--- src/rtl/ili_cmd_sequencer_if.sv ---
// Byte/pixel side of the ILI9341 command sequencer: init/stream controls,
// RGB565 pixel handshake (transfer = pix_valid & pix_ready) and the SPI byte port.
interface ili_cmd_sequencer_if;
    logic        init_req;
    logic        stream_start;
    logic        pix_valid;
    logic [15:0] pix_data;
    logic        pix_ready;
    logic        spi_idle;
    logic [7:0]  tx_byte;
    logic        tx_dc;
    logic        tx_send;
    logic        rst_ili;
    logic        busy;
    logic        init_done;

    modport slave (
        input  init_req, stream_start, pix_valid, pix_data, spi_idle,
        output pix_ready, tx_byte, tx_dc, tx_send, rst_ili, busy, init_done
    );

    modport master (
        output init_req, stream_start, pix_valid, pix_data, spi_idle,
        input  pix_ready, tx_byte, tx_dc, tx_send, rst_ili, busy, init_done
    );
endinterface

--- src/rtl/ili_cmd_sequencer.sv ---
// ILI9341 command/data byte source: panel hardware reset, fixed init table,
// then RAMWR plus RGB565 pixel streaming to an SPI byte master.
module ili_cmd_sequencer #(
    parameter int RST_LOW_CYC  = 16,
    parameter int RST_WAIT_CYC = 64,
    parameter int DELAY_UNIT   = 32
) (
    input  logic                 clk,
    input  logic                 rst,
    ili_cmd_sequencer_if.slave   bus,
    output logic [3:0]           dbg_state
);

    typedef enum logic [3:0] {
        S_IDLE      = 4'd0,
        S_RST_LO    = 4'd1,
        S_RST_WAIT  = 4'd2,
        S_FETCH     = 4'd3,
        S_ISSUE     = 4'd4,
        S_WAIT_ACK  = 4'd5,
        S_WAIT_DONE = 4'd6,
        S_DELAY     = 4'd7,
        S_READY     = 4'd8
    } state_e;

    // What the byte currently in flight belongs to; decides where WAIT_DONE goes.
    typedef enum logic [1:0] {
        CTX_INIT   = 2'd0,
        CTX_RAMWR  = 2'd1,
        CTX_PIX_HI = 2'd2,
        CTX_PIX_LO = 2'd3
    } ctx_e;

    localparam logic [1:0] T_CMD  = 2'b00;
    localparam logic [1:0] T_DATA = 2'b01;
    localparam logic [1:0] T_DLY  = 2'b10;
    localparam logic [1:0] T_END  = 2'b11;

    localparam int DLY_MAX = 255 * DELAY_UNIT;
    localparam int CNT_MAX = (DLY_MAX > RST_WAIT_CYC) ?
                             ((DLY_MAX > RST_LOW_CYC) ? DLY_MAX : RST_LOW_CYC) :
                             ((RST_WAIT_CYC > RST_LOW_CYC) ? RST_WAIT_CYC : RST_LOW_CYC);
    localparam int CNT_W   = $clog2(CNT_MAX + 1);

    localparam logic [CNT_W-1:0] RST_LOW_LAST  = CNT_W'(RST_LOW_CYC - 1);
    localparam logic [CNT_W-1:0] RST_WAIT_LAST = CNT_W'(RST_WAIT_CYC - 1);
    localparam logic [7:0]       CMD_RAMWR     = 8'h2C;

    function automatic logic [9:0] init_entry(input logic [3:0] idx);
        case (idx)
            4'd0:    return {T_CMD,  8'h01};
            4'd1:    return {T_DLY,  8'd5};
            4'd2:    return {T_CMD,  8'h11};
            4'd3:    return {T_DLY,  8'd120};
            4'd4:    return {T_CMD,  8'h3A};
            4'd5:    return {T_DATA, 8'h55};
            4'd6:    return {T_CMD,  8'h36};
            4'd7:    return {T_DATA, 8'h48};
            4'd8:    return {T_CMD,  8'h29};
            4'd9:    return {T_DLY,  8'd10};
            default: return {T_END,  8'h00};
        endcase
    endfunction

    state_e           state_q, state_d;
    ctx_e             ctx_q, ctx_d;
    logic [3:0]       idx_q, idx_d;
    logic [CNT_W-1:0] cnt_q, cnt_d;
    logic [7:0]       pend_byte_q, pend_byte_d;
    logic             pend_dc_q, pend_dc_d;
    logic [7:0]       pix_lo_q, pix_lo_d;
    logic             stream_open_q, stream_open_d;
    logic [7:0]       tx_byte_q, tx_byte_d;
    logic             tx_dc_q, tx_dc_d;
    logic             tx_send_q, tx_send_d;
    logic             rst_ili_q, rst_ili_d;
    logic             init_done_q, init_done_d;
    logic             pix_ready_d;

    logic [9:0]       entry;
    logic [1:0]       entry_type;
    logic [7:0]       entry_val;
    logic [CNT_W-1:0] dly_load;

    assign entry      = init_entry(idx_q);
    assign entry_type = entry[9:8];
    assign entry_val  = entry[7:0];
    assign dly_load   = CNT_W'(32'(entry_val) * 32'(DELAY_UNIT));

    always_comb begin
        state_d       = state_q;
        ctx_d         = ctx_q;
        idx_d         = idx_q;
        cnt_d         = cnt_q;
        pend_byte_d   = pend_byte_q;
        pend_dc_d     = pend_dc_q;
        pix_lo_d      = pix_lo_q;
        stream_open_d = stream_open_q;
        tx_byte_d     = tx_byte_q;
        tx_dc_d       = tx_dc_q;
        tx_send_d     = 1'b0;
        rst_ili_d     = rst_ili_q;
        init_done_d   = init_done_q;
        pix_ready_d   = 1'b0;

        case (state_q)
            S_IDLE: begin
                if (bus.init_req) begin
                    state_d       = S_RST_LO;
                    rst_ili_d     = 1'b0;
                    init_done_d   = 1'b0;
                    cnt_d         = '0;
                    idx_d         = '0;
                    stream_open_d = 1'b0;
                end
            end
            S_RST_LO: begin
                if (cnt_q == RST_LOW_LAST) begin
                    state_d   = S_RST_WAIT;
                    rst_ili_d = 1'b1;
                    cnt_d     = '0;
                end else begin
                    cnt_d = cnt_q + CNT_W'(1);
                end
            end
            S_RST_WAIT: begin
                if (cnt_q == RST_WAIT_LAST) begin
                    state_d = S_FETCH;
                    idx_d   = '0;
                    cnt_d   = '0;
                end else begin
                    cnt_d = cnt_q + CNT_W'(1);
                end
            end
            S_FETCH: begin
                case (entry_type)
                    T_CMD, T_DATA: begin
                        pend_byte_d = entry_val;
                        pend_dc_d   = (entry_type == T_DATA);
                        ctx_d       = CTX_INIT;
                        state_d     = S_ISSUE;
                    end
                    T_DLY: begin
                        cnt_d   = dly_load;
                        state_d = S_DELAY;
                    end
                    default: begin
                        state_d     = S_READY;
                        init_done_d = 1'b1;
                    end
                endcase
            end
            S_ISSUE: begin
                if (bus.spi_idle) begin
                    tx_byte_d = pend_byte_q;
                    tx_dc_d   = pend_dc_q;
                    tx_send_d = 1'b1;
                    state_d   = S_WAIT_ACK;
                end
            end
            // The master needs a cycle to drop spi_idle; waiting for that avoids
            // mistaking the pre-send idle level for completion.
            S_WAIT_ACK: begin
                if (!bus.spi_idle) state_d = S_WAIT_DONE;
            end
            S_WAIT_DONE: begin
                if (bus.spi_idle) begin
                    case (ctx_q)
                        CTX_INIT: begin
                            idx_d   = idx_q + 4'd1;
                            state_d = S_FETCH;
                        end
                        CTX_RAMWR: begin
                            stream_open_d = 1'b1;
                            state_d       = S_READY;
                        end
                        CTX_PIX_HI: begin
                            pend_byte_d = pix_lo_q;
                            pend_dc_d   = 1'b1;
                            ctx_d       = CTX_PIX_LO;
                            state_d     = S_ISSUE;
                        end
                        default: state_d = S_READY;
                    endcase
                end
            end
            S_DELAY: begin
                if (cnt_q == '0) begin
                    idx_d   = idx_q + 4'd1;
                    state_d = S_FETCH;
                end else begin
                    cnt_d = cnt_q - CNT_W'(1);
                end
            end
            S_READY: begin
                if (bus.init_req) begin
                    state_d       = S_RST_LO;
                    rst_ili_d     = 1'b0;
                    init_done_d   = 1'b0;
                    cnt_d         = '0;
                    idx_d         = '0;
                    stream_open_d = 1'b0;
                end else if (bus.stream_start) begin
                    pend_byte_d = CMD_RAMWR;
                    pend_dc_d   = 1'b0;
                    ctx_d       = CTX_RAMWR;
                    state_d     = S_ISSUE;
                end else if (stream_open_q && bus.pix_valid) begin
                    pix_ready_d = 1'b1;
                    pend_byte_d = bus.pix_data[15:8];
                    pix_lo_d    = bus.pix_data[7:0];
                    pend_dc_d   = 1'b1;
                    ctx_d       = CTX_PIX_HI;
                    state_d     = S_ISSUE;
                end
            end
            default: state_d = S_IDLE;
        endcase
    end

    always_ff @(posedge clk) begin
        if (rst) begin
            state_q       <= S_IDLE;
            ctx_q         <= CTX_INIT;
            idx_q         <= '0;
            cnt_q         <= '0;
            pend_byte_q   <= '0;
            pend_dc_q     <= 1'b0;
            pix_lo_q      <= '0;
            stream_open_q <= 1'b0;
            tx_byte_q     <= '0;
            tx_dc_q       <= 1'b0;
            tx_send_q     <= 1'b0;
            rst_ili_q     <= 1'b1;
            init_done_q   <= 1'b0;
        end else begin
            state_q       <= state_d;
            ctx_q         <= ctx_d;
            idx_q         <= idx_d;
            cnt_q         <= cnt_d;
            pend_byte_q   <= pend_byte_d;
            pend_dc_q     <= pend_dc_d;
            pix_lo_q      <= pix_lo_d;
            stream_open_q <= stream_open_d;
            tx_byte_q     <= tx_byte_d;
            tx_dc_q       <= tx_dc_d;
            tx_send_q     <= tx_send_d;
            rst_ili_q     <= rst_ili_d;
            init_done_q   <= init_done_d;
        end
    end

    assign bus.tx_byte   = tx_byte_q;
    assign bus.tx_dc     = tx_dc_q;
    assign bus.tx_send   = tx_send_q;
    assign bus.rst_ili   = rst_ili_q;
    assign bus.init_done = init_done_q;
    assign bus.pix_ready = pix_ready_d;
    assign bus.busy      = (state_q != S_IDLE) && (state_q != S_READY);
    assign dbg_state     = state_q;

endmodule

--- src/flat_wrapper.sv ---
// flat-port wrapper written by rule: the top's interface ports become plain ports
module ili_cmd_sequencer_flat 
#(
    parameter int RST_LOW_CYC  = 16,
    parameter int RST_WAIT_CYC = 64,
    parameter int DELAY_UNIT   = 32
)
  (clk, rst, dbg_state, bus_init_req, bus_stream_start, bus_pix_valid, bus_pix_data, bus_spi_idle, bus_pix_ready, bus_tx_byte, bus_tx_dc, bus_tx_send, bus_rst_ili, bus_busy, bus_init_done);
  ili_cmd_sequencer_if bus_i ();
  input  logic clk;
  input  logic rst;
  output logic [3:0] dbg_state;
  input wire logic [$bits(bus_i.init_req)-1:0] bus_init_req;
  input wire logic [$bits(bus_i.stream_start)-1:0] bus_stream_start;
  input wire logic [$bits(bus_i.pix_valid)-1:0] bus_pix_valid;
  input wire logic [$bits(bus_i.pix_data)-1:0] bus_pix_data;
  input wire logic [$bits(bus_i.spi_idle)-1:0] bus_spi_idle;
  output wire logic [$bits(bus_i.pix_ready)-1:0] bus_pix_ready;
  output wire logic [$bits(bus_i.tx_byte)-1:0] bus_tx_byte;
  output wire logic [$bits(bus_i.tx_dc)-1:0] bus_tx_dc;
  output wire logic [$bits(bus_i.tx_send)-1:0] bus_tx_send;
  output wire logic [$bits(bus_i.rst_ili)-1:0] bus_rst_ili;
  output wire logic [$bits(bus_i.busy)-1:0] bus_busy;
  output wire logic [$bits(bus_i.init_done)-1:0] bus_init_done;
  assign bus_i.init_req = bus_init_req;
  assign bus_i.stream_start = bus_stream_start;
  assign bus_i.pix_valid = bus_pix_valid;
  assign bus_i.pix_data = bus_pix_data;
  assign bus_i.spi_idle = bus_spi_idle;
  assign bus_pix_ready = bus_i.pix_ready;
  assign bus_tx_byte = bus_i.tx_byte;
  assign bus_tx_dc = bus_i.tx_dc;
  assign bus_tx_send = bus_i.tx_send;
  assign bus_rst_ili = bus_i.rst_ili;
  assign bus_busy = bus_i.busy;
  assign bus_init_done = bus_i.init_done;
  ili_cmd_sequencer #(.RST_LOW_CYC(RST_LOW_CYC), .RST_WAIT_CYC(RST_WAIT_CYC), .DELAY_UNIT(DELAY_UNIT)) u_core (.clk(clk), .rst(rst), .bus(bus_i), .dbg_state(dbg_state));
endmodule
--- config.mk ---
export PLATFORM = asap7
export DESIGN_NAME = ili_cmd_sequencer_flat
export DESIGN_NICKNAME = d
export VERILOG_FILES = /design/src/rtl/ili_cmd_sequencer_if.sv /design/src/rtl/ili_cmd_sequencer.sv /design/src/flat_wrapper.sv
export SDC_FILE = /design/constraint.sdc
export NUM_CORES = 1
export LEC_CHECK = 0
export ABC_AREA = 1
export ABC_CLOCK_PERIOD_IN_PS = 1070
export BUFFER_PORTS_ARGS = -buffer_cell BUFx2_ASAP7_75t_R
export CORE_AREA = 1.2 1.2 14.4 14.6
export CORNER = WC
export DETAILED_ROUTE_END_ITERATION = 8
export DIE_AREA = 0 0 15.6 15.8
export GPL_ROUTABILITY_DRIVEN = 0
export GPL_TIMING_DRIVEN = 0
export MAX_ROUTING_LAYER = M5
export PLACE_DENSITY = 0.57
export SYNTH_ARGS = -nofsm -noshare
export SYNTH_HDL_FRONTEND = slang
export SYNTH_SLANG_ARGS = --single-unit
--- constraint.sdc ---
# times in ps, capacitances in fF
create_clock -name clk -period 1070 [get_ports clk]
set_clock_uncertainty 10 [all_clocks]
set_input_delay 53.5 -clock clk [delete_from_list [all_inputs] [get_ports clk]]
set_output_delay 53.5 -clock clk [all_outputs]
set_load 2 [all_outputs]
--- asap7_excerpts/config.mk ---
# From asap7/config.mk (excerpt)
# A value set with ?= is a default, which the design's own settings replace.
export DONT_USE_CELLS          = *x1p*_ASAP7* *xp*_ASAP7*
export DONT_USE_CELLS          += SDF* ICG*
export MIN_ROUTING_LAYER       ?= M2
export MIN_CLK_ROUTING_LAYER   ?= M4
export MAX_ROUTING_LAYER       ?= M7
--- asap7_excerpts/tech.lef ---
# From asap7/lef/asap7_tech_1x_201209.lef (excerpt)
LAYER M1
  TYPE ROUTING ;
  DIRECTION VERTICAL ;
  PITCH 0.036 ;
  WIDTH 0.018 ;
END M1
LAYER M2
  TYPE ROUTING ;
  DIRECTION HORIZONTAL ;
  WIDTH 0.018 ;
  PITCH 0.045 0.036 ;
END M2
LAYER M3
  TYPE ROUTING ;
  DIRECTION VERTICAL ;
  PITCH 0.036 ;
  WIDTH 0.018 ;
END M3
LAYER M4
  TYPE ROUTING ;
  DIRECTION HORIZONTAL ;
  PITCH 0.048 ;
  WIDTH 0.024 ;
END M4
LAYER M5
  TYPE ROUTING ;
  DIRECTION VERTICAL ;
  PITCH 0.048 ;
  WIDTH 0.024 ;
END M5
LAYER M6
  TYPE ROUTING ;
  DIRECTION HORIZONTAL ;
  PITCH 0.064 ;
  WIDTH 0.032 ;
END M6
LAYER M7
  TYPE ROUTING ;
  DIRECTION VERTICAL ;
  PITCH 0.064 ;
  WIDTH 0.032 ;
  TYPE ROUTING ;
  DIRECTION VERTICAL ;
END M7
# From asap7/lef/asap7sc7p5t_28_R_1x_220121a.lef (excerpt)
SITE asap7sc7p5t
  CLASS CORE ;
  SIZE 0.054 BY 0.270 ;
END asap7sc7p5t
--- asap7_excerpts/setRC.tcl ---
# From asap7/setRC.tcl (excerpt)
# kohm/um and fF/um, for estimates until the routed wires are extracted.
set_layer_rc -layer M2 -resistance 4.62311E-02 -capacitance 1.84542E-01
set_layer_rc -layer M3 -resistance 3.63251E-02 -capacitance 1.53955E-01
set_layer_rc -layer M4 -resistance 2.03083E-02 -capacitance 1.89434E-01
set_layer_rc -layer M5 -resistance 1.93005E-02 -capacitance 1.71593E-01
set_layer_rc -layer M6 -resistance 1.18619E-02 -capacitance 1.76146E-01
set_layer_rc -layer M7 -resistance 1.25311E-02 -capacitance 1.47030E-01
set_wire_rc -signal -resistance 3.23151E-02 -capacitance 1.73323E-01
set_wire_rc -clock -resistance 5.13971E-02 -capacitance 1.44549E-01
--- asap7_excerpts/cells.lib ---
/* An excerpt, not the whole library; the values are those that the flow read. Cells: for some kinds
   of gate, the type with the most instances after synthesis of the first run. It also covers part
   of the worst setup path after synthesis of the first run. Delay tables are given for some arcs of
   that path. Units and nominal conditions, the same in each file, are given once. Everything else
   is left out. */
/* asap7/lib/NLDM/asap7sc7p5t_AO_RVT_SS_nldm_211120.lib.gz */
library (asap7sc7p5t_AO_RVT_SS_nldm_211120) {
  delay_model : table_lookup;
  capacitive_load_unit (1,ff);
  leakage_power_unit : "1pW";
  time_unit : "1ps";
  voltage_unit : "1V";
  nom_temperature : 100;
  nom_voltage : 0.63;
  operating_conditions (PVT_0P63V_100C) {
    process : 1;
    temperature : 100;
    voltage : 0.63;
  }
  lu_table_template (delay_template_7x7_x1) {
    variable_1 : input_net_transition;
    variable_2 : total_output_net_capacitance;
  }
  cell (AOI21x1_ASAP7_75t_R) {
    area : 0.11664;
    leakage_power () {
      value : 1808.77;
    }
    pin (Y) {
      direction : output;
      function : "(!A1 * !B) + (!A2 * !B)";
      max_capacitance : 23.04;
      timing () {
        related_pin : "A1";
        timing_sense : negative_unate;
        timing_type : combinational;
        cell_rise (delay_template_7x7_x1) {
          index_1 ("5, 10, 20, 40, 80, 160, 320");
          index_2 ("0.36, 0.72, 1.44, 2.88, 5.76, 11.52, 23.04");
          values ( \
            "12.0445, 14.5027, 19.2358, 28.4941, 46.7844, 83.2488, 156.093", \
            "13.2334, 15.7095, 20.5111, 29.8034, 48.1686, 84.6802, 157.545", \
            "15.4834, 18.0804, 22.9073, 32.2839, 50.7573, 87.3244, 160.186", \
            "18.338, 21.5428, 27.2015, 37.0366, 55.6323, 92.2663, 165.26", \
            "22.2582, 26.2221, 33.3225, 45.2268, 65.6688, 102.351, 175.213", \
            "27.0795, 32.3916, 41.392, 56.5063, 81.243, 122.279, 195.439", \
            "33.5849, 40.2557, 51.9397, 71.538, 102.862, 152.812, 235.795" \
          );
        }
      }
    }
    pin (A1) {
      direction : input;
      capacitance : 1.02945;
    }
    pin (A2) {
      direction : input;
      capacitance : 0.885352;
    }
    pin (B) {
      direction : input;
      capacitance : 1.06635;
    }
  }
}
/* asap7/lib/NLDM/asap7sc7p5t_INVBUF_RVT_SS_nldm_220122.lib.gz */
library (asap7sc7p5t_INVBUF_RVT_SS_nldm_211120) {
  cell (INVx1_ASAP7_75t_R) {
    area : 0.04374;
    leakage_power () {
      value : 707.158;
    }
    pin (Y) {
      direction : output;
      function : "!A";
      max_capacitance : 46.08;
    }
    pin (A) {
      direction : input;
      capacitance : 0.578766;
    }
  }
}
/* asap7/lib/NLDM/asap7sc7p5t_SEQ_RVT_SS_nldm_220123.lib */
library (asap7sc7p5t_SEQ_RVT_SS_nldm_220123) {
  cell (DFFHQNx1_ASAP7_75t_R) {
    area : 0.2916;
    leakage_power () {
      value : 3148.24;
    }
    pin (QN) {
      direction : output;
      function : "IQN";
      max_capacitance : 46.08;
    }
    pin (CLK) {
      direction : input;
      capacitance : 0.446638;
    }
    pin (D) {
      direction : input;
      capacitance : 0.524726;
    }
    ff (IQN,IQNN) {
      clocked_on : "CLK";
      next_state : "!D";
    }
  }
}
/* asap7/lib/NLDM/asap7sc7p5t_SIMPLE_RVT_SS_nldm_211120.lib.gz */
library (asap7sc7p5t_SIMPLE_RVT_SS_nldm_211120) {
  lu_table_template (delay_template_7x7_x1) {
    variable_1 : input_net_transition;
    variable_2 : total_output_net_capacitance;
  }
  cell (NAND2x1_ASAP7_75t_R) {
    area : 0.08748;
    leakage_power () {
      value : 1019.9;
    }
    pin (Y) {
      direction : output;
      function : "(!A) + (!B)";
      max_capacitance : 46.08;
    }
    pin (A) {
      direction : input;
      capacitance : 0.924899;
    }
    pin (B) {
      direction : input;
      capacitance : 0.924444;
    }
  }
  cell (NAND2x2_ASAP7_75t_R) {
    area : 0.1458;
    pin (Y) {
      direction : output;
      function : "(!A) + (!B)";
      max_capacitance : 92.16;
      timing () {
        related_pin : "A";
        timing_sense : negative_unate;
        timing_type : combinational;
        cell_rise (delay_template_7x7_x1) {
          index_1 ("5, 10, 20, 40, 80, 160, 320");
          index_2 ("1.44, 2.88, 5.76, 11.52, 23.04, 46.08, 92.16");
          values ( \
            "14.9788, 19.7408, 29.1277, 47.7103, 84.7072, 158.603, 306.278", \
            "16.5753, 21.4107, 30.8339, 49.3791, 86.3602, 160.253, 307.951", \
            "20.1572, 24.9434, 34.3372, 53.0471, 89.985, 163.855, 311.448", \
            "26.9107, 32.4294, 42.0363, 60.6491, 97.5008, 171.612, 319.225", \
            "36.1558, 43.7543, 56.1302, 75.4847, 112.696, 186.399, 333.479", \
            "49.1824, 59.5327, 76.3554, 102.763, 143.117, 216.346, 364.073", \
            "67.3829, 81.1114, 104.489, 140.432, 195.75, 278.498, 424.51" \
          );
        }
      }
    }
    pin (A) {
      direction : input;
      capacitance : 1.79122;
    }
    pin (B) {
      direction : input;
      capacitance : 1.91095;
    }
  }
}
# --- After elaboration in Yosys (flattened, before gate mapping) ---
# Memory sizes are Yosys's and may differ from the RTL's. A register that Yosys moved wholly into a read port is not among the register bits.
# Cells that the tools add are included.
word_totals:
  regBits: 53
  romBits: 144
  inputBits: 22
  elab_cells: 140
  mem_count: 1
memory_table:
  columns: ["name", "words", "word_bits", "rd", "rd_clocked_by_memory_dff", "write_ports", "line", "rtl"]
  rows:
  - ["(name not given)", 16, 9, 1, 1, 0, "ili_cmd_sequencer.sv:50", "case (idx)"]
classes:
  addsub: 3
  n_eq_ne: 33
  muxes: 61
  n_bitwise: 3
  n_reduce_logical: 26
op_table:
  columns: ["op", "n"]
  rows:
  - ["$mux 4", 17]
  - ["$mux 13", 5]
  - ["$pmux 13 s5", 1]
  - ["$mux 8", 6]
  - ["$pmux 4 s9", 1]
  - ["$pmux 8 s3", 1]
  - ["$eq 4x3->1 const B", 4]
  - ["$mux 1", 16]
  - ["$ne 2x1->1 const B", 8]
  - ["$ne 2x2->1 const B", 8]
  - ["$pmux 4 s2", 2]
  - ["$pmux 4 s4", 1]
  - ["$add 13x1->13 const B", 1]
  - ["$eq 13x4->1 const B", 1]
  - ["$eq 13x6->1 const B", 1]
  - ["$logic_not 13->1", 1]
  - ["$sub 13x1->13 const B", 1]
  - ["$mux 2", 6]
  - ["$reduce_and 4->1", 3]
  - ["$reduce_and 6->1", 2]
  - ["$eq 4x2->1 const B", 2]
  - ["$reduce_and 8->1", 1]
  - ["$reduce_bool 4->1", 2]
  - ["$pmux 1 s2", 3]
  - ["other kinds (21)", 32]

# --- Logic depth before layout (Yosys ltp) ---
# Gate-level depths: netlist of the first run.
logic_depth:
  ltp_word: 6
  ltp_mapped: 14
  depth_no_buf: 13

# --- Worst setup path after synthesis of the first run ---
# OpenSTA, ideal clock, no wires.
synth_path:
  kind: "register to register"
  startpoint: "reg u_core.cnt_q[0]"
  endpoint: "reg u_core.entry[9] (netlist name)"
  setup_time_ps: 30.0
  arrival_time_ps: 503.1
  slack_ps: 526.8
  stages_incl_launch_ff: 11
  n_path_buf: 0
  period_less_slack_ps: 543.2
  cell_sequence: "DFFHQNx1 NAND2x2 NOR2x2 NAND2x2 NOR2x1 OAI22x1 OAI21x1 AOI21x1 OA21x2 INVx2 NAND2x2"
synth_between:
  elab_chain_cells: 5
synth_lines:
  columns: ["item", "line", "rtl"]
  rows:
  - ["start, declared", "ili_cmd_sequencer.sv:68", "logic [CNT_W-1:0] cnt_q, cnt_d;"]
  - ["start signal, assigned", "ili_cmd_sequencer.sv:240", "cnt_q <= cnt_d;"]
  - ["$eq 13x6->1 / $logic_not 13->1 (equally long branches)", "ili_cmd_sequencer.sv:127, ili_cmd_sequencer.sv:188", null]
  - ["$ne 2x1->1 (no source line)", null, null]
  - ["$reduce_and 6->1 (no source line) (*)", null, null]
  - ["$mux 4 (no source line) (*) (2 in series)", null, null]
# Mark *: on every way between the ends. The rest lies on a longest branch, timed or not.
# A chain may end at the register's enable or synchronous reset.

# --- Worst setup path in the final report of the first run ---
layout_path:
  startpoint: "reg u_core.cnt_q[0]"
  endpoint: "reg u_core.state_q[2], in the netlist u_core.dbg_state[2]"
layout_between:
  elab_chain_cells: 3
layout_lines:
  columns: ["item", "line", "rtl"]
  rows:
  - ["$eq 13x4->1 (tied with other cells)", "ili_cmd_sequencer.sv:118", "if (cnt_q == RST_LOW_LAST) begin"]
  - ["$ne 2x1->1 (no source line)", null, null]
  - ["$reduce_and 8->1 (no source line) (*)", null, null]
  - ["end signal, assigned", "ili_cmd_sequencer.sv:237", "state_q <= state_d;"]
  - ["end, declared", "ili_cmd_sequencer.sv:65", "state_e state_q, state_d;"]
# Marked as above.

# --- Cells and area after synthesis of the first run, for the excerpt's cell types ---
synth_cells_by_type:
  columns: ["lib_cell", "n", "area_um2"]
  rows:
  - ["DFFHQNx1", 62, 18.079]
  - ["INVx1", 57, 2.493]
  - ["AOI21x1", 45, 5.249]
  - ["NAND2x1", 41, 3.587]
  - ["NAND2x2", 10, 1.458]
  - ["types not in the excerpt (34)", 275, 29.116]
  - ["all cells", 490, 59.982]

# --- Cell delays on the worst setup path before layout of the first run ---
# OpenSTA, ideal clock, no wires.
synth_launch:
  kind: "register to register"
  launch_clock_arrival_ps: 0.0
synth_path_arcs:
  columns: ["lib_cell", "pins", "edges", "input_transition_ps", "fanout", "load_cap_fF", "cell_delay_ps"]
  rows:
  - ["DFFHQNx1", "CLK->QN", "rise->fall", 0.0, 4, 4.28, 97.7]
  - ["NAND2x2", "A->Y", "fall->rise", 67.9, 4, 3.78, 44.0]
  - ["NOR2x2", "A->Y", "rise->fall", 50.1, 4, 3.88, 33.7]
  - ["NAND2x2", "B->Y", "fall->rise", 34.9, 4, 3.18, 28.8]
  - ["NOR2x1", "A->Y", "rise->fall", 37.3, 3, 2.73, 34.1]
  - ["OAI22x1", "B1->Y", "fall->rise", 40.8, 7, 7.60, 70.5]
  - ["OAI21x1", "A1->Y", "rise->fall", 124.9, 2, 1.92, 36.8]
  - ["AOI21x1", "A1->Y", "fall->rise", 42.1, 7, 6.85, 63.1]
  - ["OA21x2", "A1->Y", "rise->rise", 107.1, 2, 2.18, 60.1]
  - ["INVx2", "A->Y", "rise->fall", 26.9, 2, 3.08, 19.4]
  - ["NAND2x2", "B->Y", "fall->rise", 20.9, 1, 0.52, 14.9]
synth_capture:
  arrival_time_ps: 503.1
  required_ps: 1030.0
  slack_ps: 526.8

==> impl_metrics.json, run 1 <==
{
  "outcome": "complete, no violations",
  "synth_top_area_share_pct": 30.1,
  "post_synth_instance_area_um2": 60.0,
  "die_area_um2": 246,
  "worst_pin_slew_ps": 151,
  "grt_use_total_pct": 8.47,
  "setup_tns_ps": 0,
  "vdd_drop_max_v": 0.00117,
  "path_class": "reg -> reg",
  "comb_power_share_pct": 52.3,
  "p_int_uw": 140,
  "nets": 566,
  "root_buffer": "BUFx4",
  "p_switching_uw": 109,
  "fin_crit_sh_pct": 57.2,
  "worst-path-max-fanout": 9,
  "drtPass1Iterations": 4,
  "p_seq_share_pct": 31.8,
  "clk_path_buf_depth": 2,
  "netlist_instances": 490,
  "rsz0062_at_grt": "false",
  "hp-start": "bus_init_req",
  "grt_max_degree": 14,
  "port_buffers": 37,
  "yosys_warnings": 1,
  "rows": 49,
  "async_reset_ff_share_pct": 0,
  "critPathRequiredTime_ps": 1131,
  "clock_power_share_pct": 15.9,
  "syn_area_per_cell_um2": 0.122,
  "grt_pass1_vias": 4044,
  "max_freq_mhz": 1630,
  "clock_sinks": 62,
  "vias_per_cell": 6.54,
  "end_kind": "flip-flop",
  "htreeDepth": 3,
  "rrSetupSlack_ps": 458,
  "antenna_cells": 0,
  "hold_viol": 0,
  "cts_made_buffers": 9,
  "start_kind": "flip-flop",
  "ys_seq_area_share_pct": 30.1,
  "fin_hold_ws_ps": 5.45,
  "detail-route-antenna-nets": 0,
  "synth_most_common_cell": "DFFHQNx1",
  "dp.cells": 625,
  "dpl-instance-area_um2": 65.5,
  "timing.rr.start": "u_core.cnt_q[0]",
  "hold_depth": 3,
  "insertion_delay_ps": 93,
  "grt_pass1_wl_mm": 2.03,
  "setup_viol": 0,
  "synth_commonest_cells": "DFFHQNx1 (62), INVx1 (57), AOI21x1 (45)",
  "cap_violations": 0,
  "syn2layout_area_growth_pct": 13.4,
  "synth-seq-cells": 62,
  "leakage_uw": 0.865,
  "synthTopCellsByArea": "DFFHQNx1 (30%), AOI21x1 (8.8%), OA21x2 (6.6%), NAND2x1 (6.0%), NOR2x1 (6.0%)",
  "vias": 4231,
  "cts_tree": "done",
  "gr-total-overflow": 0,
  "start_util_pct": 34.6,
  "layout-drive-gt1-share_pct": 35.0,
  "slew_violations": 0,
  "holdCritPathClass": "in -> reg",
  "yosys.area.top_type": "DFFHQNx1",
  "coreArea_um2": 174,
  "hpwl_mm": 1.00,
  "relSlewSlack_pct": 52.8,
  "finalCriticalPeriod_ps": 612,
  "synth_flop_cell": "DFFHQNx1",
  "ys_types": 39,
  "fin_area_um2": 68.0,
  "ios": 40,
  "min_to": "u_core.dbg_state[3]",
  "totalWireLength_mm": 1.27,
  "clk_pin_slew_ps": 36,
  "die_y_um": 15.8,
  "dieWidth_um": 15.6,
  "regToRegEndpoint": "u_core.dbg_state[2]",
  "arrival_ps": 673,
  "netSwitchingFraction_pct": 43.5,
  "post-route-drc-count": 0,
  "r2r_cells": 10,
  "postCtsSetupRepairBufs": 0,
  "syn_nets": 512,
  "final_cells": 647,
  "drt_first_iter_violations": 79,
  "power.density_nw_per_um2": 3670,
  "wl_per_cell_um": 1.97
}
cells in the final DEF (no fill, tap or decap), drive strengths merged, types with 5 or more instances in the layout:
cell type   n
BUF        79
INV        73
DFFHQN     62
NAND2      51
NOR2       49
AOI21      45
OA21       39
AO21       39
OAI21      21
AND2       16
AND3       13
NAND3      10
OA211       8
XOR2        8
OAI22       6
OR3         6
OR4         5
power groups by stage:
stage                     combinational [µW]  sequential, µW  clock (µW)
after detailed placement                 130            81.8           0
after CTS                                131            79.4        40.2
after global routing                     137            80.1        42.1
final                                    130            79.3        39.6
after global placement                   129            81.7           0
after floorplan                          112            80.9           0
worst max-delay path, cell delays in order, from the launching register on:
cell      delay, ps
DFFHQNx1        114
NOR2x1           56
NAND2x2          45
INVx2            23
AND2x2           32
AO21x1           41
NAND2x1          64
INVx1            68
NAND2x1          80
OAI21x1          32
AOI21x1          24
stage by stage:
stage          util, %  setup WS (ps)  total power [µW]
2_1_floorplan        -            527               193
3_3_place_gp      37.8            473               211
3_5_place_dp      37.8            471               212
4_1_cts           39.1            466               250
5_1_grt           39.2            433               259
6_report          39.2            458               249
kinds of logic (layout without fill, tap and decap cells):
group | after synthesis | count (layout) | share of synthesized area [%]
XOR/XNOR | 8 | 8 | 2.14
AO/OA/AOI/OAI | 169 | 169 | 31.0
AND/OR/NAND/NOR | 156 | 156 | 26.7
flip-flops | 62 | 62 | 30.1
buffers and inverters | 95 | 154 | 10.1
metal layers:
metal	track usage [%]	vias up	routed length [µm]
M1	-	1728	-
M2	14.6	2306	527
M3	13.5	153	631
M4	0.935	44	60
M5	2.52	0	54
M6	-	0	0
M7	-	-	0
final cells by class:
type,count,area [µm²]
tap,98,2.86
fill,902,106
clock buffer,9,0.919
buffer,27,2.65
multi-input combinational,333,35.9
sequential,62,18.1
clock inverter,7,1.11
timing repair buffer,43,3.13
inverter,68,3.40
registers in the layout, indices dropped and copies added (netlist names):
register / cells
u_core.pend_dc_q: 1
u_core.pix_lo_q: 8
u_core.pend_byte_q: 8
u_core.dbg_state: 4
u_core.bus.tx_byte: 8
u_core.bus.rst_ili: 1
u_core.ctx_q: 2
u_core.entry: 9
u_core.stream_open_q: 1
u_core.bus.init_done: 1
u_core.bus.tx_dc: 1
u_core.idx_q: 4
u_core.bus.tx_send: 1
u_core.cnt_q: 13
repair_timing:
action	CTS	global route
gates resized for setup	0	0
hold endpoints to repair	5	1
hold buffers	5	1
how the worst max path moves through the flow:
stage	startpoint	to	slack (ps)	cells past startpoint
final	u_core.cnt_q[0]	u_core.dbg_state[2]	458	10
after detailed placement	u_core.cnt_q[0]	u_core.entry[9]	471	10
after global placement	u_core.cnt_q[0]	u_core.dbg_state[2]	473	10
after global routing	u_core.cnt_q[0]	u_core.dbg_state[0]	433	10
after CTS	u_core.cnt_q[0]	u_core.dbg_state[2]	466	10
after floorplan	u_core.cnt_q[0]	u_core.entry[9]	527	10
(Power assumes the default switching activity.)
==> run 2: changes to the inputs <==
ABC_CLOCK_PERIOD_IN_PS = 595   (was 1070)
clock period = 595 ps   (was 1070 ps; I/O delays follow)
==> impl_metrics.json, run 2 (same netlist as run 1, synthesis figures left out) <==
{
  "path_class": "reg -> reg",
  "antenna_cells": 0,
  "htreeDepth": 3,
  "dp.cells": 625,
  "insertion_delay_ps": 93,
  "post-route-drc-count": 0,
  "start_kind": "flip-flop",
  "final_cells": 671,
  "rsz0062_at_grt": "true",
  "slew_violations": 0,
  "fill_cells": 894,
  "cp-startpoint": "u_core.cnt_q[1]",
  "nets": 590,
  "clock_sinks": 62,
  "largest-register": "u_core.cnt_q",
  "leakage_uw": 0.900,
  "vdd_drop_max_v": 0.00214,
  "worst-path-max-fanout": 7,
  "dieWidth_um": 15.6,
  "totalWireLength_mm": 1.29,
  "max_freq_mhz": 1740,
  "grt_pass1_wl_mm": 2.05,
  "detail-route-antenna-nets": 0,
  "finalCriticalPeriod_ps": 576,
  "fin_area_um2": 69.9,
  "syn2layout_area_growth_pct": 16.6,
  "worst_pin_slew_ps": 140,
  "relSlewSlack_pct": 56.2,
  "die_area_um2": 246,
  "hp-start": "rst",
  "crit_slowest_cell": "DFFHQNx1",
  "crit_chain": "NOR2x1 -> NAND2x2 -> INVx2 -> NAND2x1 -> OAI21x1 -> INVx1 -> NOR2x2 -> NAND3x2 -> AOI21x1 -> BUFx3 -> NAND3x1 -> NAND3x1",
  "layout-drive-gt1-share_pct": 38.2,
  "vias_per_cell": 6.50,
  "fin_hold_ws_ps": 1.60,
  "vias": 4362,
  "rows": 49,
  "wl_per_cell_um": 1.92,
  "coreArea_um2": 174,
  "ios": 40,
  "cp_top_family": "simple AND/OR/NAND/NOR gates",
  "grt_max_degree": 14,
  "outcome": "complete, no violations",
  "arrival_ps": 636,
  "cap_violations": 0,
  "start_util_pct": 34.6,
  "fin_crit_sh_pct": 96.7,
  "dpl-instance-area_um2": 65.5,
  "grt_use_total_pct": 8.55,
  "cpPeakStageDelay_ps": 111,
  "critPathRequiredTime_ps": 656,
  "die_y_um": 15.8,
  "cts_made_buffers": 9,
  "cts_tree": "done",
  "clk_pin_slew_ps": 38,
  "final_cell_mix": "BUFx2 (85), DFFHQNx1 (62), INVx1 (56)",
  "power.density_nw_per_um2": 6470,
  "root_buffer": "BUFx4",
  "port_buffers": 37,
  "drt_first_iter_violations": 93,
  "final_util_pct": 40.3,
  "largest_reg_flops": 13,
  "timing.rr.start": "u_core.cnt_q[1]",
  "drtPass1Iterations": 4,
  "layout_commonest_cell": "BUFx2",
  "clk_path_buf_depth": 2,
  "critPathMostFrequentCell": "NAND3x1",
  "hpwl_mm": 1.00,
  "end_kind": "flip-flop",
  "setup_viol": 0,
  "crit_buf_inv": 3,
  "grt_pass1_vias": 4146,
  "hold_viol": 0,
  "gr-total-overflow": 0,
  "report.power.total_uw": 453,
  "holdCritPathClass": "in -> reg"
}
[run 2: final cells by class]
cell class	instances	area, µm²	share of cell area, %
multi-input cells	333	36.0	51.4
flip-flops and latches	62	18.1	25.9
repair buffers	67	4.91	7.03
inverters	68	3.41	4.88
well taps	98	2.86	4.09
plain buffers	27	2.65	3.80
clock inverters	7	1.11	1.58
clock buffers	9	0.919	1.31
[run 2: worst paths after layout]
| path | endpoint | slack [ps] | depth (start not counted) |
|---|---|---|---|
| setup / recovery | u_core.entry[5] | 19 | 12 |
| hold / removal | u_core.idx_q[0] | 2 | 3 |
| setup reg to reg | u_core.entry[5] | 19 | 12 |
| hold reg to reg | u_core.bus.tx_byte[4] | 67 | 1 |
[run 2: power breakdown]
| group | leakage, µW | total [µW] | switching [µW] | internal (µW) |
|---|---|---|---|---|
| Clock | 0.0262 | 71.4 | 44.1 | 27.2 |
| Sequential | 0.163 | 142 | 13.9 | 128 |
| Combinational | 0.711 | 239 | 139 | 98.7 |
| Total | 0.900 | 453 | 198 | 254 |
[run 2: per-layer routing]
metal / global-route usage, % / vias up / routed length [µm]
M5: 2.46 / 0 / 53
M4: 0.903 / 48 / 54
M7: - / - / 0
M6: - / 0 / 0
M1: - / 1776 / -
M3: 13.7 / 153 / 638
M2: 14.8 / 2385 / 542
[run 2: tightest hold or removal path, delay by kind of cell]
kind                   cells  cell delay, ps
AOI/OAI and AO/OA          1              33
buffers and inverters      2              62
[run 2: metrics by stage]
stage          TNS, ps  worst slack (ps)
2_1_floorplan        0              51.8
6_report             0              19.5
3_3_place_gp     -3.32             -1.93
4_1_cts              0              7.66
5_1_grt          -4.95             -4.95
3_5_place_dp     -4.98             -3.84
[run 2: timing repair]
action / CTS / global route
hold buffers: 21 / 0
pin swaps: 1 / 2
cloned: 0 / 0
setup endpoints to repair: 9 / 20
setup buffers: 2 / 7
endpoints found under the hold margin: 22 / 0
resized for setup: 1 / 2
==> run 3: changes to the inputs <==
CORE_AREA = 1 1 19.7 10.6   (was 1.2 1.2 14.4 14.6)
DIE_AREA = 0 0 20.7 11.6   (was 0 0 15.6 15.8)
==> impl_metrics.json, run 3 (same netlist as run 1, synthesis figures left out) <==
{
  "dr_wl_m4_um": 133,
  "regToRegEndpoint": "u_core.entry[5]",
  "largest-register": "u_core.cnt_q",
  "hold_viol": 0,
  "drt_first_iter_violations": 97,
  "holdCritPathClass": "in -> reg",
  "post-route-drc-count": 0,
  "dieWidth_um": 20.7,
  "ios": 40,
  "start_kind": "flip-flop",
  "p_switching_uw": 195,
  "clk_pin_slew_ps": 35,
  "netSwitchingFraction_pct": 38.7,
  "outcome": "complete, no violations",
  "largest_reg_flops": 13,
  "setup_tns_ps": 0,
  "p_seq_share_pct": 28.3,
  "clock_sinks": 62,
  "fin_crit_sh_pct": 98.4,
  "die_area_um2": 240,
  "path_class": "reg -> reg",
  "p_int_uw": 308,
  "hpwl_mm": 1.10,
  "timing.rr.start": "u_core.dbg_state[2]",
  "wl_per_cell_um": 2.13,
  "start_util_pct": 34.1,
  "finalCriticalPeriod_ps": 586,
  "layout_commonest_cell": "BUFx2",
  "min_to": "u_core.dbg_state[3]",
  "dpl-instance-area_um2": 64.7,
  "detail-route-antenna-nets": 0,
  "rows": 35,
  "max_freq_mhz": 1710,
  "gr-total-overflow": 0,
  "fill_cells": 884,
  "critPathRequiredTime_ps": 654,
  "worst-path-max-fanout": 8,
  "cts_tree": "done",
  "clk_path_buf_depth": 2,
  "totalWireLength_mm": 1.38,
  "fin_area_um2": 70.5,
  "power.density_nw_per_um2": 7160,
  "final_cell_mix": "BUFx2 (88), DFFHQNx1 (62), INVx1 (56)",
  "leakage_uw": 0.946,
  "m2_length_um": 742,
  "die_y_um": 11.6,
  "port_buffers": 37,
  "relSlewSlack_pct": 54.9,
  "clock_power_share_pct": 23.3,
  "grt_pass1_vias": 3943,
  "syn2layout_area_growth_pct": 17.5,
  "vias_per_cell": 6.86,
  "antenna_cells": 0,
  "grt_max_degree": 12,
  "rsz0062_at_grt": "true",
  "setup_viol": 0,
  "vias": 4445,
  "layout-drive-gt1-share_pct": 38.8,
  "grt_use_total_pct": 9.27,
  "end_kind": "flip-flop",
  "drtPass1Iterations": 3,
  "arrival_ps": 645,
  "hold_depth": 4,
  "cts_made_buffers": 9,
  "fin_hold_ws_ps": 4.96,
  "slew_violations": 0,
  "worst_pin_slew_ps": 144,
  "cap_violations": 0,
  "grt_pass1_wl_mm": 2.13,
  "htreeDepth": 3,
  "insertion_delay_ps": 93,
  "hp-start": "bus_pix_valid",
  "comb_power_share_pct": 48.4,
  "rrSetupSlack_ps": 9,
  "vdd_drop_max_v": 0.00230,
  "wl_m3_um": 478,
  "root_buffer": "BUFx4",
  "r2r_cells": 12,
  "nets": 595,
  "coreArea_um2": 176
}
run 3: changes by cell type in the layout (fill, tap and decap cells not counted), moves of 3 or more:
cell / change
BUFx10: +3
BUFx2: +3
BUFx24: +3
INVx3: -3
run 3: stage by stage:
step           setup WS [ps]  utilization (%)  cells  total power, µW
4_1_cts                 4.90             39.6    637              503
5_1_grt                -8.95             40.0    648              521
2_1_floorplan           51.8                -    490              347
6_report                9.25             40.0    648              504
3_5_place_dp           -18.2             36.8    597              383
3_3_place_gp           -13.7             36.8    597              381
run 3: worst max path at each step:
stage | startpoint | endpoint | slack, ps | cells after the start
final | u_core.dbg_state[2] | u_core.entry[5] | 9 | 12
after global routing | u_core.cnt_q[1] | u_core.entry[5] | -9 | 13
after CTS | u_core.cnt_q[0] | u_core.entry[8] | 5 | 12
after detailed placement | u_core.cnt_q[0] | u_core.entry[9] | -18 | 10
after global placement | u_core.cnt_q[0] | u_core.dbg_state[0] | -14 | 10
after floorplan | u_core.cnt_q[0] | u_core.entry[9] | 52 | 10
run 3: worst max-delay path, cell delays in order, from the launching register on:
cell and delay [ps]:
DFFHQNx1 93, BUFx12f 39, INVx8 12, NAND2x2 38, NOR2x2 57, INVx4 25, NOR2x1 28, NOR2x2 56
NAND3x2 29, AOI21x1 56, BUFx3 47, NAND3x1 24, NAND3x1 35
run 3: power groups by stage:
stage	logic, µW	clock network [µW]	registers (µW)
final	244	118	143
after global routing	255	122	144
after CTS	241	119	143
after detailed placement	236	0	147
after global placement	235	0	147
after floorplan	201	0	145
run 3: final cells by class:
cell class                      instances  area, µm²  share of cell area [%]
Sequential cell                        62       18.1                    25.7
Inverter                               68       3.41                    4.84
Buffer                                 27       2.67                    3.79
Multi-Input combinational cell        333       36.0                    51.0
Tap cell                               70       2.04                    2.90
Timing Repair Buffer                   72       5.35                    7.59
Clock buffer                           16       2.96                    4.20
run 3: what timing repair did:
item                                    4_1_cts  5_1_grt
endpoints found under the setup margin       17       20
gates cloned                                  0        0
resized for setup                             3        1
pin swaps                                     1        5
hold buffers                                 22        1
setup buffers                                 2       10
endpoints found under the hold margin        21        1
run 3: layer usage:
metal | part of all wire (%) | track usage (%) | up-vias
M7 | 0 | - | -
M6 | 0 | - | 0
M5 | 1.9 | 1.14 | 0
M4 | 9.6 | 2.93 | 32
M3 | 35 | 9.99 | 246
M2 | 54 | 21.1 | 2381
M1 | - | - | 1786
